<file path="src/rtl/ras_predictor.sv">
// -----------------------------------------------------------------------------
// ras_predictor
//
// Return-address-stack stage that sits directly behind the BTB in the branch
// prediction unit. It takes the BTB's registered prediction and the fetch
// block's call return address, and corrects the predicted next PC:
//   - a predicted return takes its target from the top of the stack,
//   - a predicted call pushes its return address,
//   - every other type passes straight through.
// The corrected prediction, plus a checkpoint of the stack pointer and
// occupancy taken before this prediction's update, is registered and
// presented one cycle later. The backend restores the stack from such a
// checkpoint when it flushes on a mispredict.
//
// Ports
//   Clk           in   clock, rising edge
//   Rest          in   asynchronous active-low reset
//   BtbAble       in   BTB prediction valid this cycle
//   BtbPc         in   BTB predicted next PC
//   BtbType       in   BTB predicted branch type
//   BtbHitBank    in   BTB hit bank
//   CallRetAddr   in   return address of the call in this fetch block
//   FlushAble     in   backend mispredict restore (wins over BtbAble)
//   FlushPtr      in   checkpointed top pointer
//   FlushCnt      in   checkpointed occupancy
//   FlushTopData  in   checkpointed top-of-stack value
//   RasAble       out  prediction valid
//   RasNextPc     out  final predicted next PC
//   RasNextType   out  branch type passed through
//   RasHitBank    out  hit bank passed through
//   RasUsed       out  1 when RasNextPc came from the stack
//   RasPtr        out  top pointer before this prediction's update
//   RasCnt        out  occupancy before this prediction's update
// -----------------------------------------------------------------------------
module ras_predictor #(
    parameter int         DEPTH     = 16,
    parameter int         PTR_W     = 4,
    parameter logic [2:0] TYPE_CALL = 3'd2,
    parameter logic [2:0] TYPE_RET  = 3'd3
) (
    input  logic               Clk,
    input  logic               Rest,
    input  logic               BtbAble,
    input  logic [31:0]        BtbPc,
    input  logic [2:0]         BtbType,
    input  logic [1:0]         BtbHitBank,
    input  logic [31:0]        CallRetAddr,
    input  logic               FlushAble,
    input  logic [PTR_W-1:0]   FlushPtr,
    input  logic [PTR_W:0]     FlushCnt,
    input  logic [31:0]        FlushTopData,
    output logic               RasAble,
    output logic [31:0]        RasNextPc,
    output logic [2:0]         RasNextType,
    output logic [1:0]         RasHitBank,
    output logic               RasUsed,
    output logic [PTR_W-1:0]   RasPtr,
    output logic [PTR_W:0]     RasCnt
);

    // Occupancy value meaning "every slot holds a live entry".
    localparam logic [PTR_W:0]   CNT_FULL = DEPTH[PTR_W:0];
    localparam logic [PTR_W:0]   CNT_ONE  = {{PTR_W{1'b0}}, 1'b1};
    localparam logic [PTR_W-1:0] PTR_ONE  = {{(PTR_W-1){1'b0}}, 1'b1};

    // ---------------------------------------------------------------------
    // Stack state
    // ---------------------------------------------------------------------
    logic [31:0]      stack_q [DEPTH];
    logic [31:0]      stack_d [DEPTH];
    logic [PTR_W-1:0] ptr_q;
    logic [PTR_W-1:0] ptr_d;
    logic [PTR_W:0]   cnt_q;
    logic [PTR_W:0]   cnt_d;

    // ---------------------------------------------------------------------
    // Registered prediction outputs
    // ---------------------------------------------------------------------
    logic             ras_able_q;
    logic             ras_able_d;
    logic [31:0]      ras_next_pc_q;
    logic [31:0]      ras_next_pc_d;
    logic [2:0]       ras_next_type_q;
    logic [2:0]       ras_next_type_d;
    logic [1:0]       ras_hit_bank_q;
    logic [1:0]       ras_hit_bank_d;
    logic             ras_used_q;
    logic             ras_used_d;
    logic [PTR_W-1:0] ras_ptr_q;
    logic [PTR_W-1:0] ras_ptr_d;
    logic [PTR_W:0]   ras_cnt_q;
    logic [PTR_W:0]   ras_cnt_d;

    // ---------------------------------------------------------------------
    // Single write port into the stack; at most one operation per cycle,
    // so a push and a top-of-stack read never target the same slot at once.
    // ---------------------------------------------------------------------
    logic             wr_en;
    logic [PTR_W-1:0] wr_idx;
    logic [31:0]      wr_data;

    // Slot holding the current top of stack (wraps silently below zero).
    logic [PTR_W-1:0] top_idx;
    logic [31:0]      top_data;

    // A checkpoint occupancy above DEPTH cannot be legal; saturating it keeps
    // the stack from believing it holds more entries than it has slots.
    logic [PTR_W:0]   flush_cnt_sat;

    // Top-of-stack lookup and checkpoint occupancy sanitising.
    always_comb begin
        top_idx  = ptr_q - PTR_ONE;
        top_data = stack_q[top_idx];
        if (FlushCnt > CNT_FULL) begin
            flush_cnt_sat = CNT_FULL;
        end else begin
            flush_cnt_sat = FlushCnt;
        end
    end

    // Next-state and next-output decode: flush first, then prediction.
    always_comb begin
        ptr_d           = ptr_q;
        cnt_d           = cnt_q;
        wr_en           = 1'b0;
        wr_idx          = ptr_q;
        wr_data         = CallRetAddr;
        ras_able_d      = 1'b0;
        ras_next_pc_d   = 32'h0000_0000;
        ras_next_type_d = 3'd0;
        ras_hit_bank_d  = 2'd0;
        ras_used_d      = 1'b0;
        ras_ptr_d       = {PTR_W{1'b0}};
        ras_cnt_d       = {(PTR_W+1){1'b0}};

        if (FlushAble) begin
            // Restore from checkpoint; the BTB input this cycle is dropped.
            ptr_d = FlushPtr;
            cnt_d = flush_cnt_sat;
            if (flush_cnt_sat != {(PTR_W+1){1'b0}}) begin
                // The top slot may have been clobbered by wrong-path pushes,
                // so the checkpoint carries its value back in.
                wr_en   = 1'b1;
                wr_idx  = FlushPtr - PTR_ONE;
                wr_data = FlushTopData;
            end else begin
                wr_en = 1'b0;
            end
        end else if (BtbAble) begin
            ras_able_d      = 1'b1;
            ras_next_type_d = BtbType;
            ras_hit_bank_d  = BtbHitBank;
            ras_ptr_d       = ptr_q;
            ras_cnt_d       = cnt_q;
            ras_next_pc_d   = BtbPc;
            case (BtbType)
                TYPE_RET: begin
                    if (cnt_q != {(PTR_W+1){1'b0}}) begin
                        ras_next_pc_d = top_data;
                        ras_used_d    = 1'b1;
                        ptr_d         = ptr_q - PTR_ONE;
                        cnt_d         = cnt_q - CNT_ONE;
                    end else begin
                        // Empty stack: fall back to the BTB target.
                        ras_used_d = 1'b0;
                    end
                end
                TYPE_CALL: begin
                    // When full, this overwrites the oldest entry, which is
                    // exactly the slot the pointer has wrapped around to.
                    wr_en   = 1'b1;
                    wr_idx  = ptr_q;
                    wr_data = CallRetAddr;
                    ptr_d   = ptr_q + PTR_ONE;
                    if (cnt_q < CNT_FULL) begin
                        cnt_d = cnt_q + CNT_ONE;
                    end else begin
                        cnt_d = CNT_FULL;
                    end
                end
                default: begin
                    ras_used_d = 1'b0;
                end
            endcase
        end else begin
            ras_able_d = 1'b0;
        end
    end

    // Next contents of the stack array from the single write port.
    always_comb begin
        for (int i = 0; i < DEPTH; i++) begin
            stack_d[i] = stack_q[i];
        end
        if (wr_en) begin
            stack_d[wr_idx] = wr_data;
        end else begin
            stack_d[wr_idx] = stack_q[wr_idx];
        end
    end

    // Stack storage, pointer and occupancy registers.
    always_ff @(posedge Clk or negedge Rest) begin
        if (!Rest) begin
            for (int i = 0; i < DEPTH; i++) begin
                stack_q[i] <= 32'h0000_0000;
            end
            ptr_q <= {PTR_W{1'b0}};
            cnt_q <= {(PTR_W+1){1'b0}};
        end else begin
            for (int i = 0; i < DEPTH; i++) begin
                stack_q[i] <= stack_d[i];
            end
            ptr_q <= ptr_d;
            cnt_q <= cnt_d;
        end
    end

    // Registered prediction and checkpoint outputs.
    always_ff @(posedge Clk or negedge Rest) begin
        if (!Rest) begin
            ras_able_q      <= 1'b0;
            ras_next_pc_q   <= 32'h0000_0000;
            ras_next_type_q <= 3'd0;
            ras_hit_bank_q  <= 2'd0;
            ras_used_q      <= 1'b0;
            ras_ptr_q       <= {PTR_W{1'b0}};
            ras_cnt_q       <= {(PTR_W+1){1'b0}};
        end else begin
            ras_able_q      <= ras_able_d;
            ras_next_pc_q   <= ras_next_pc_d;
            ras_next_type_q <= ras_next_type_d;
            ras_hit_bank_q  <= ras_hit_bank_d;
            ras_used_q      <= ras_used_d;
            ras_ptr_q       <= ras_ptr_d;
            ras_cnt_q       <= ras_cnt_d;
        end
    end

    assign RasAble     = ras_able_q;
    assign RasNextPc   = ras_next_pc_q;
    assign RasNextType = ras_next_type_q;
    assign RasHitBank  = ras_hit_bank_q;
    assign RasUsed     = ras_used_q;
    assign RasPtr      = ras_ptr_q;
    assign RasCnt      = ras_cnt_q;

endmodule

</file>
<file path="config.mk">
export PLATFORM = ihp-sg13g2
export DESIGN_NAME = ras_predictor
export DESIGN_NICKNAME = d
export VERILOG_FILES = /design/src/rtl/ras_predictor.sv
export SDC_FILE = /design/constraint.sdc
export NUM_CORES = 1
export LEC_CHECK = 0
export BUFFER_PORTS_ARGS = -buffer_cell sg13g2_buf_2
export CAP_MARGIN = 10
export CORE_UTILIZATION = 50
export CTS_BUF_LIST = sg13g2_buf_4
export DETAILED_ROUTE_END_ITERATION = 10
export GPL_TIMING_DRIVEN = 0
export PLACE_DENSITY = 0.74
export SKIP_LAST_GASP = 1
export SYNTH_ARGS = -nofsm -noshare
export SYNTH_HDL_FRONTEND = slang
export SYNTH_SLANG_ARGS = --single-unit
export TNS_END_PERCENT = 1
</file>
<file path="constraint.sdc">
create_clock -name Clk -period 1.9 [get_ports Clk]
set_clock_uncertainty 0.15 [all_clocks]
set_input_delay 0 -clock Clk [delete_from_list [all_inputs] [get_ports Clk]]
set_output_delay 0 -clock Clk [all_outputs]
set_load 0.02 [all_outputs]
</file>
# Word level (Yosys, flattened, before mapping)

Cells that the tools add are included.

Add/subtract/negate cells: 5
Magnitude comparators: 5
Eq/ne operators: 3
Mux-type cells: 47
Bitwise operators: 2
Reduce and logical (&&, ||, !) cells: 6

Operator list:

| kind                                                                  | count |
|---|---|
| 512-bit bitwise mux                                                   | 2 |
| 512-bit 2-to-1 mux                                                    | 1 |
| 32-bit 2-to-1 mux                                                     | 11 |
| 32-bit binary-select mux with 4-bit select                            | 2 |
| 32-bit demux with 4-bit select                                        | 1 |
| 5-bit 2-to-1 mux                                                      | 7 |
| 4-bit 2-to-1 mux                                                      | 7 |
| 5-bit greater-or-equal comparator, second input constant              | 2 |
| 1-bit 2-to-1 mux                                                      | 10 |
| 4-bit inverter with 5-bit output                                      | 2 |
| 5-bit one-hot mux with 2 select lines                                 | 1 |
| 5-bit nonzero test                                                    | 2 |
| 4-bit one-hot mux with 2 select lines                                 | 1 |
| 4-bit by 1-bit subtractor with 4-bit output, second input constant    | 2 |
| 3-bit by 2-bit equality test with 1-bit output, second input constant | 2 |
| 3-bit 2-to-1 mux                                                      | 2 |
| 5-bit by 1-bit adder with 5-bit output, second input constant         | 1 |
| 5-bit greater-than comparator, second input constant                  | 1 |
| 5-bit by 1-bit < comparator with 1-bit output, second input constant  | 1 |
| 5-bit < comparator, second input constant                             | 1 |
| 5-bit by 1-bit subtractor with 5-bit output, second input constant    | 1 |
| 4-bit by 1-bit adder with 4-bit output, second input constant         | 1 |
| 2-bit 2-to-1 mux                                                      | 2 |
| 3-bit != test, second input constant                                  | 1 |
| other kinds (4)                                                       | 4 |

Register bits: 569
Bits of input ports: 114
Output and inout port bits: 48
Word-level logic and storage cells: 93

# Longest topological paths before layout

Gate-level depths: netlist (run 1).

Word-level depth: 12
Gate-level depth with buffers: 14
Gate-level depth less buffers: 7

# Worst setup path after synthesis (run 1)

Ideal clock, no wire load.

Path type: input to register
From: input port FlushCnt[3]
To: register stack_q[111] in the netlist's numbering
Library setup time: 0.138 ns
Arrival: 1.319 ns
Required time: 1.612 ns
Path slack: 0.293 ns
Stages: 13
Buffers on the path: 6
Cells stage by stage: nor3_2 a21oi_2 buf_8 mux2_2 buf_16 buf_16 buf_16 mux2_1 a22oi_1 and4_2 buf_8 buf_16 a221oi_1

Cells in the longest elaborated chain, start to end: 12
Elaborated cells between the ends (all ways): 21
Classes of those cells: order compare (3); mux (15); bitwise (1); reduce/logical (2)

Ends and longest elaborated chain:

| what                                                                                                                     | line     | RTL |
|---|---|---|
| start: declaration                                                                                                       | 50       | `input logic [PTR_W:0] FlushCnt,` |
| 5-bit greater-than comparator                                                                                            | 114      | `if (FlushCnt > CNT_FULL) begin` |
| 5-bit 2-to-1 mux (*)                                                                                                     | 114      |  |
| 5-bit nonzero test (*)                                                                                                   | 140      | `if (flush_cnt_sat != {(PTR_W+1){1'b0}}) begin` |
| 4-bit 2-to-1 mux                                                                                                         | 140      |  |
| 4-bit 2-to-1 mux                                                                                                         | 136      | `if (FlushAble) begin` |
| 4-bit inverter with 5-bit output (implied by the code)                                                                   | 196, 198 |  |
| 5-bit greater-or-equal comparator (implied by the code) or 5-bit by 1-bit < comparator with 1-bit output (tied branches) | 196, 198 |  |
| 1-bit logical AND (implied by the code)                                                                                  | 196, 198 |  |
| 32-bit 2-to-1 mux (implied by the code)                                                                                  | 196, 198 |  |
| 32-bit demux with 4-bit select                                                                                           | 196, 198 |  |
| 512-bit bitwise mux (on tied branches)                                                                                   | 198, 196 |  |
| 512-bit 2-to-1 mux (*)                                                                                                   | 195      | `if (wr_en) begin` |
| end signal: indexed assignment                                                                                           | 212      | `stack_q[i] <= stack_d[i];` |
| end: declaration                                                                                                         | 69       | `logic [31:0] stack_q [DEPTH];` |

Every way passes the cells marked *; elsewhere a longest branch is shown, timed or not. The select of a mux whose other input is x is not followed.
A chain may end at the register's enable or synchronous reset.

# Worst setup path after layout (run 1)

From: register ptr_q[0]
To: register stack_q[443] in the netlist's numbering

Cells in the longest elaborated chain, start to end: 9
Elaborated cells between the ends (all ways): 14
Classes of those cells: order compare (2); mux (10); bitwise (1); reduce/logical (1)

Ends and longest elaborated chain:

| what                                                                                                                     | line     | RTL |
|---|---|---|
| start: declaration                                                                                                       | 71       | `logic [PTR_W-1:0] ptr_q;` |
| start signal: assignment                                                                                                 | 208      | `ptr_q <= {PTR_W{1'b0}};` |
| start signal: assignment                                                                                                 | 214      | `ptr_q <= ptr_d;` |
| 4-bit 2-to-1 mux                                                                                                         | 140      |  |
| 4-bit 2-to-1 mux (*)                                                                                                     | 136      |  |
| 4-bit inverter with 5-bit output (implied by the code) (*)                                                               | 196, 198 |  |
| 5-bit greater-or-equal comparator (implied by the code) or 5-bit by 1-bit < comparator with 1-bit output (tied branches) | 196, 198 |  |
| 1-bit logical AND (implied by the code)                                                                                  | 196, 198 |  |
| 32-bit 2-to-1 mux (implied by the code)                                                                                  | 196, 198 |  |
| 32-bit demux with 4-bit select                                                                                           | 196, 198 |  |
| 512-bit bitwise mux (on tied branches)                                                                                   | 198, 196 |  |
| 512-bit 2-to-1 mux (*)                                                                                                   | 195      |  |

Marks and branches as above.

==> results of run 1 <==
==> layer usage <==
layer / wire length, um / vias up / track usage (%)
Metal1: - / 15990 / -
Metal2: 96780 / 19130 / 45.34
Metal4: 66910 / 1074 / 12.14
Metal3: 113200 / 5345 / 33.01
Metal5: 13880 / - / 2.513
==> layout by cell type (no fill, tap or decap), types with 88 or more instances in the layout <==
cell,count
nor2_1,576
a221oi_1,572
dfrbpq_1,565
buf_2,352
buf_1,343
buf_8,279
mux2_1,263
buf_4,250
dlygate4sd3_1,204
a22oi_1,191
o21ai_1,161
buf_16,142
inv_1,115
a21oi_1,112
nand2_1,88
==> area by class of cell <==
type / instances / area [um2] / area share (%)
multi-input combinational: 2368 / 28290 / 34.19
sequential: 569 / 27880 / 33.69
timing repair buffer: 939 / 12980 / 15.68
buffer: 504 / 10840 / 13.10
clock buffer: 129 / 1872 / 2.263
inverter: 83 / 482.6 / 0.5832
clock inverter: 64 / 408.2 / 0.4933
==> sequential cells by signal, summed over array words and instances, names as in the netlist <==
| register | count |
|---|---|
| stack_q | 512 |
| RasNextPc | 32 |
| RasCnt | 5 |
| cnt_q | 5 |
| RasPtr | 4 |
| ptr_q | 4 |
| RasNextType | 3 |
| RasHitBank | 2 |
| RasAble | 1 |
| RasUsed | 1 |
==> report_power, final <==
group | total (W) | switching, W | internal, W
Combinational | 0.0181 | 0.00870 | 0.00939
Clock | 0.00604 | 0.00341 | 0.00262
Sequential | 0.0259 | 0.00304 | 0.0228
==> through the flow <==
| step | hold slack, ps | utilization, % |
|---|---|---|
| floorplan | -63.46 | - |
| global placement | 0.6192 | 51.81 |
| detailed placement | 2.373 | 54.55 |
| CTS | -186.6 | 62.42 |
| global route | -174.5 | 63.43 |
| finish | -138.4 | 63.43 |
==> cells by family after synthesis <==
kind of cell / count (synthesis) / synth area share, %
and+or+nand+nor: 953 / 11.70
buffers and inverters: 597 / 15.33
AOI/OAI and AO/OA: 1073 / 20.11
DFF: 569 / 42.11
muxes: 337 / 10.65
xor gates and xnor gates: 5 / 0.1096
==> how the worst min path moves through the flow <==
stage / cells after the start / end
after floorplan: 1 / RasHitBank[0]
after global placement: 2 / RasHitBank[0]
after detailed placement: 2 / RasHitBank[1]
after CTS: 5 / ptr_q[2]
after global routing: 5 / ptr_q[2]
final: 6 / ptr_q[0]
==> cell usage after synthesis (3+ instances only) <==
cell	instances
nor2_1	584
a221oi_1	572
dfrbpq_1	569
mux2_1	263
a22oi_1	191
buf_8	184
o21ai_1	161
buf_1	144
a21oi_1	115
nand2_1	91
buf_2	86
inv_1	79
buf_16	67
nand2b_1	63
nand3_1	56
and2_1	46
mux4_1	44
a21o_1	32
buf_4	32
and4_2	30
mux2_2	30
nor2b_1	27
nor3_1	16
nand4_1	8
nand3b_1	6
nor4_1	6
or2_1	5
or3_1	5
inv_2	3
nor2_2	3
xnor2_1	3
==> worst register-to-register path: stages (launching register included) <==
cell      delay [ps]
dfrbpq_2         250
buf_16           100
buf_16            80
nor2b_2          170
nand3_1          130
o21ai_1          110
nor2b_1          210
buf_2            200
buf_2            230
buf_2            250
a221oi_1         140
==> timing repair <==
action,CTS,global route
setup buffers,45,44
gates resized for setup,739,156
pin swaps,80,90
hold buffers,202,3
endpoints found under the setup margin,550,551
hold endpoints to repair,487,19
==> run_results.csv, run 1 <==
group,metric,value,unit
critical_path,max_stage_delay,250,ps
sta,fin_hold_ws,-138.4,ps
sta,hold_viol_final,7,
sta,min_period,2178,ps
logic_synthesis,avgSynthCellArea,18.73,um2
detailed_routing,drc,0,
hold_path,min_from,"BtbType[0]",
pwr,power.density,604.0,nW/um2
sta,fin_tns_setup,-64050,ps
placement,dp.final_hpwl,215000,um
critical_path,critPathArrivalTime,2470,ps
critical_path,cp_common_cell,"buf_2",
critical_path,worstPathMaxFanout,8,
critical_path,startpoint,"ptr_q[0]",
placement,gp_congestion,0.5948,
critical_path,cp_num_buf_inv,5,
logic_synthesis,netlist_top_cells_area,"dfrbpq_1, a221oi_1, mux2_1",
layout,layout.cells.non_filler,4656,
logic_synthesis,ys_types,40,
detailed_routing,viasPerCell,8.920,
clock_network,clockBufferDepth,3,
critical_path,critical_path_class,"reg2reg",
pwr,ir_drop,0.01092,V
outcome,status,"finished, violations left",
placement,post-place-ws,-1711,ps
clock_network,htreeDepth,4,
global_route,grt_max_degree,17,
logic_synthesis,postSynthNetCount,3648,
logic_synthesis,seq_area_frac_synth,42.11,%
critical_path,cp-end-kind,"flip-flop",
clock_network,clkTransAtPathRegs,60,ps
floorplan,fp.dieH,398.9,um
layout,stdcell_area,82760,um2
logic_synthesis,ys.flop_type,"dfrbpq_1",
critical_path,crit_cells,10,
logic_synthesis,syn-cell-area,66200,um2
sta,slew_headroom,79.19,%
hold_path,hp-class,"in2reg",
pwr,finalPower,0.04999,W
global_route,antenna_found_initial,0,
detailed_routing,wl_per_cell,62.46,um
critical_path,timing.rr.start,"ptr_q[0]",
sta,maxSlewViolCount,0,
detailed_routing,first_pass_iters,6,
clock_network,cts_tree,"built",
detailed_routing,dr.first_iter.drc_count,7237,
detailed_routing,drtAntennaViolNets,0,
layout,diodes,0,
global_route,grt.overflow.total,0,
sta,fanout_violations,1,
floorplan,core,130500,um2
sta,postLayoutSetupSlackWorst,-278.3,ps
critical_path,crit_chain,"buf_16 > buf_16 > nor2b_2 > nand3_1 > o21ai_1 > nor2b_1 > buf_2 > buf_2 > buf_2 > a221oi_1",
critical_path,required,2190,ps
floorplan,nWellTaps,0,
detailed_routing,via_count,41530,
logic_synthesis,yosysTopAreaCellShare,42.11,%
clock_network,clock-sinks,569,
placement,place_inst,4181,
critical_path,reg2reg_to,"stack_q[443]",
sta,tightest_slew,521.7,ps
layout,num-nets-final,4697,
layout,fill_cells,5886,
sta,post-route-period-util,114.6,%
pwr,leakage,3882,nW
logic_synthesis,synthCells,3534,
outcome,violations,"hold timing, fanout limit, setup timing",
logic_synthesis,yosysTopAreaCell,"dfrbpq_1",
clock_network,cts-root-buf,"buf_4",
logic_synthesis,ys.warnings.count,1,
sta,rsz0062_at_grt,"yes",
critical_path,crit_family,"buffers and inverters",
sta,max_freq,459.1,MHz
clock_network,numCtsBuffers,118,
global_route,grtUsageTotal,22.73,%
critical_path,rr_worst_depth,10,
global_route,grt_pass1_wl,380100,um
critical_path,worst_setup_path_start_kind,"flip-flop",
floorplan,die_w,398.9,um
placement,placed_cell_area,71180,um2
floorplan,io_pins,162,
global_route,grt_pass1_vias,37500,
placement,portBuffers,154,
floorplan,initial_utilization,50.74,%
layout,layout-drive-gt1-share,24.72,%
layout,area_growth,25.01,%
critical_path,cp-endpoint,"stack_q[443]",
detailed_routing,drt_wl_total,290800,um
critical_path,crit_slowest_cell,"dfrbpq_2",
critical_path,r2r_slack,-280,ps
logic_synthesis,synth_seq_cells,569,
run,cap_violations,0,
floorplan,fp-row-count,95,
clock_network,clock_latency,600,ps
sta,finalSetupViolCount,542,
floorplan,dieArea,159100,um2
Note: power is estimated with default switching activity, not from simulation.
==> run 2: changes to the inputs <==
--- a/config.mk
+++ b/config.mk
@@ -12,6 +12,7 @@
 export DETAILED_ROUTE_END_ITERATION = 10
 export GPL_TIMING_DRIVEN = 0
 export PLACE_DENSITY = 0.74
+export SETUP_SLACK_MARGIN = 0.2
 export SKIP_LAST_GASP = 1
 export SYNTH_ARGS = -nofsm -noshare
 export SYNTH_HDL_FRONTEND = slang
==> run_results.csv, run 2 (synthesis gave the netlist of run 1 again) <==
group,metric,value,unit
layout,regMostFlops,"stack_q",
detailed_routing,drc,0,
floorplan,fp.dieH,398.9,um
layout,final_common_cell,"nor2_1",
critical_path,critical_path_class,"reg2reg",
sta,postLayoutSetupSlackWorst,-282.2,ps
outcome,status,"finished, violations left",
detailed_routing,via_count,41400,
sta,fanout_violations,1,
pwr,clkPwrFrac,12.1,%
sta,maxSlewViolCount,0,
floorplan,core,130500,um2
placement,place_inst,4181,
detailed_routing,wl_per_cell,62.47,um
sta,slew_headroom,79.94,%
sta,min_period,2182,ps
layout,layout-drive-gt1-share,24.33,%
global_route,grt.overflow.total,0,
clock_network,numCtsBuffers,118,
clock_network,htreeDepth,4,
critical_path,worstPathMaxFanout,8,
global_route,grt_max_degree,17,
pwr,p_switching,0.01512,W
placement,gp_congestion,0.5948,
floorplan,die_w,398.9,um
layout,mostFrequentLayoutCells,"nor2_1, a221oi_1, dfrbpq_1, buf_1, buf_2",
placement,dp.final_hpwl,215000,um
clock_network,clock_latency,600,ps
global_route,grt_pass1_vias,37150,
layout,multi_input_area,28260,um2
pwr,swShare,30.32,%
sta,hold_viol_final,9,
floorplan,fp-row-count,95,
sta,fin_hold_ws,-495.0,ps
floorplan,io_pins,162,
layout,layout.cells.non_filler,4634,
sta,post-route-period-util,114.9,%
sta,tightest_slew,503.0,ps
clock_network,cts-root-buf,"buf_4",
sta,rsz0062_at_grt,"yes",
outcome,violations,"hold timing, fanout limit, setup timing",
layout,num-nets-final,4674,
placement,placed_cell_area,71180,um2
layout,largest_reg_flops,512,
critical_path,worst_setup_path_start_kind,"flip-flop",
global_route,antenna_found_initial,2,
pwr,leakage,3894,nW
critical_path,cp-end-kind,"flip-flop",
critical_path,critPathArrivalTime,2460,ps
clock_network,cts_tree,"built",
run,cap_violations,0,
floorplan,dieArea,159100,um2
critical_path,required,2180,ps
global_route,grtUsageTotal,22.61,%
clock_network,clkTransAtPathRegs,60,ps
sta,finalSetupViolCount,525,
hold_path,hp-class,"in2reg",
detailed_routing,dr.first_iter.drc_count,7005,
sta,max_freq,458.2,MHz
clock_network,clock-sinks,569,
detailed_routing,first_pass_iters,10,
detailed_routing,drtAntennaViolNets,0,
pwr,p_comb_share,36.1,%
global_route,grt_pass1_wl,377800,um
pwr,power.internal,0.03474,W
pwr,pwr-share-seq,51.8,%
pwr,ir_drop,0.01446,V
floorplan,initial_utilization,50.74,%
detailed_routing,viasPerCell,8.935,
pwr,power.density,607.0,nW/um2
clock_network,clockBufferDepth,3,
layout,stdcell_area,82140,um2
layout,seqCellArea,27880,um2
layout,fill_cells,5969,
detailed_routing,drt_wl_total,289500,um
layout,area_growth,24.07,%
placement,portBuffers,154,
floorplan,nWellTaps,0,
-- run 2: area by class of cell --
type,instances,area share (%)
clock inverter,64,0.4970
sequential,569,33.95
multi-input combinational,2368,34.41
clock buffer,129,2.280
antenna,1,0.006627
inverter,83,0.5721
buffer,514,13.41
timing repair buffer,906,14.88
-- run 2: path summary, 6_finish.rpt --
kind	from	endpoint	cells past startpoint	slack, ps
max	ptr_q[0]	stack_q[82]	12	-280
min	FlushAble	ptr_q[1]	3	-500
max reg2reg	ptr_q[0]	stack_q[82]	12	-280
min reg2reg	stack_q[412]	stack_q[412]	2	180
max in group asynchronous	Rest	stack_q[141]	7	110
min in group asynchronous	Rest	stack_q[494]	4	330
-- run 2: metrics by stage --
step	worst slack, ps	power, W	util [%]	setup TNS, ps	hold slack (ps)
2_1_floorplan	293.1	0.03556	-	0	-63.46
3_3_place_gp	-5658	0.04012	51.81	-3084530	0.6192
3_5_place_dp	-1711	0.04083	54.55	-536170	2.373
4_1_cts	-157.2	0.04783	61.79	-53880	-518.9
5_1_grt	-260.1	0.05074	62.95	-90040	-564.9
6_report	-282.2	0.04986	62.95	-76130	-495.0
-- run 2: timing repair --
item                                    4_1_cts  5_1_grt
resized for setup                           698      130
setup buffers                                33       39
endpoints found under the hold margin       487       24
hold buffers                                182        5
pin swaps                                    62       71
endpoints found under the setup margin      552      554
-- run 2: worst max-delay path, stage by stage, from the launching register on --
cell and delay, ps:
dfrbpq_2 200, buf_8 80, inv_2 60, buf_8 100, buf_8 110, nor2_2 140, nand3_1 130, o21ai_1 120
nor2b_1 200, buf_8 130, buf_1 190, buf_2 250, a221oi_1 140
-- run 2: power by group through the flow --
stage          registers (W)  logic, W  clock network [W]
6_report              0.0258    0.0180            0.00603
5_1_grt               0.0260    0.0185            0.00626
4_1_cts               0.0255    0.0166            0.00572
3_5_place_dp          0.0257    0.0152                  0
3_3_place_gp          0.0260    0.0141                  0
2_1_floorplan         0.0247    0.0109                  0
-- run 2: routing by layer --
metal   part of all wire [%]  routed length [um]  global-route usage, %
Metal5                   5.1               14730                  2.361
Metal4                    23               65500                  12.02
Metal3                    39              112700                  33.29
Metal2                    33               96560                  44.74
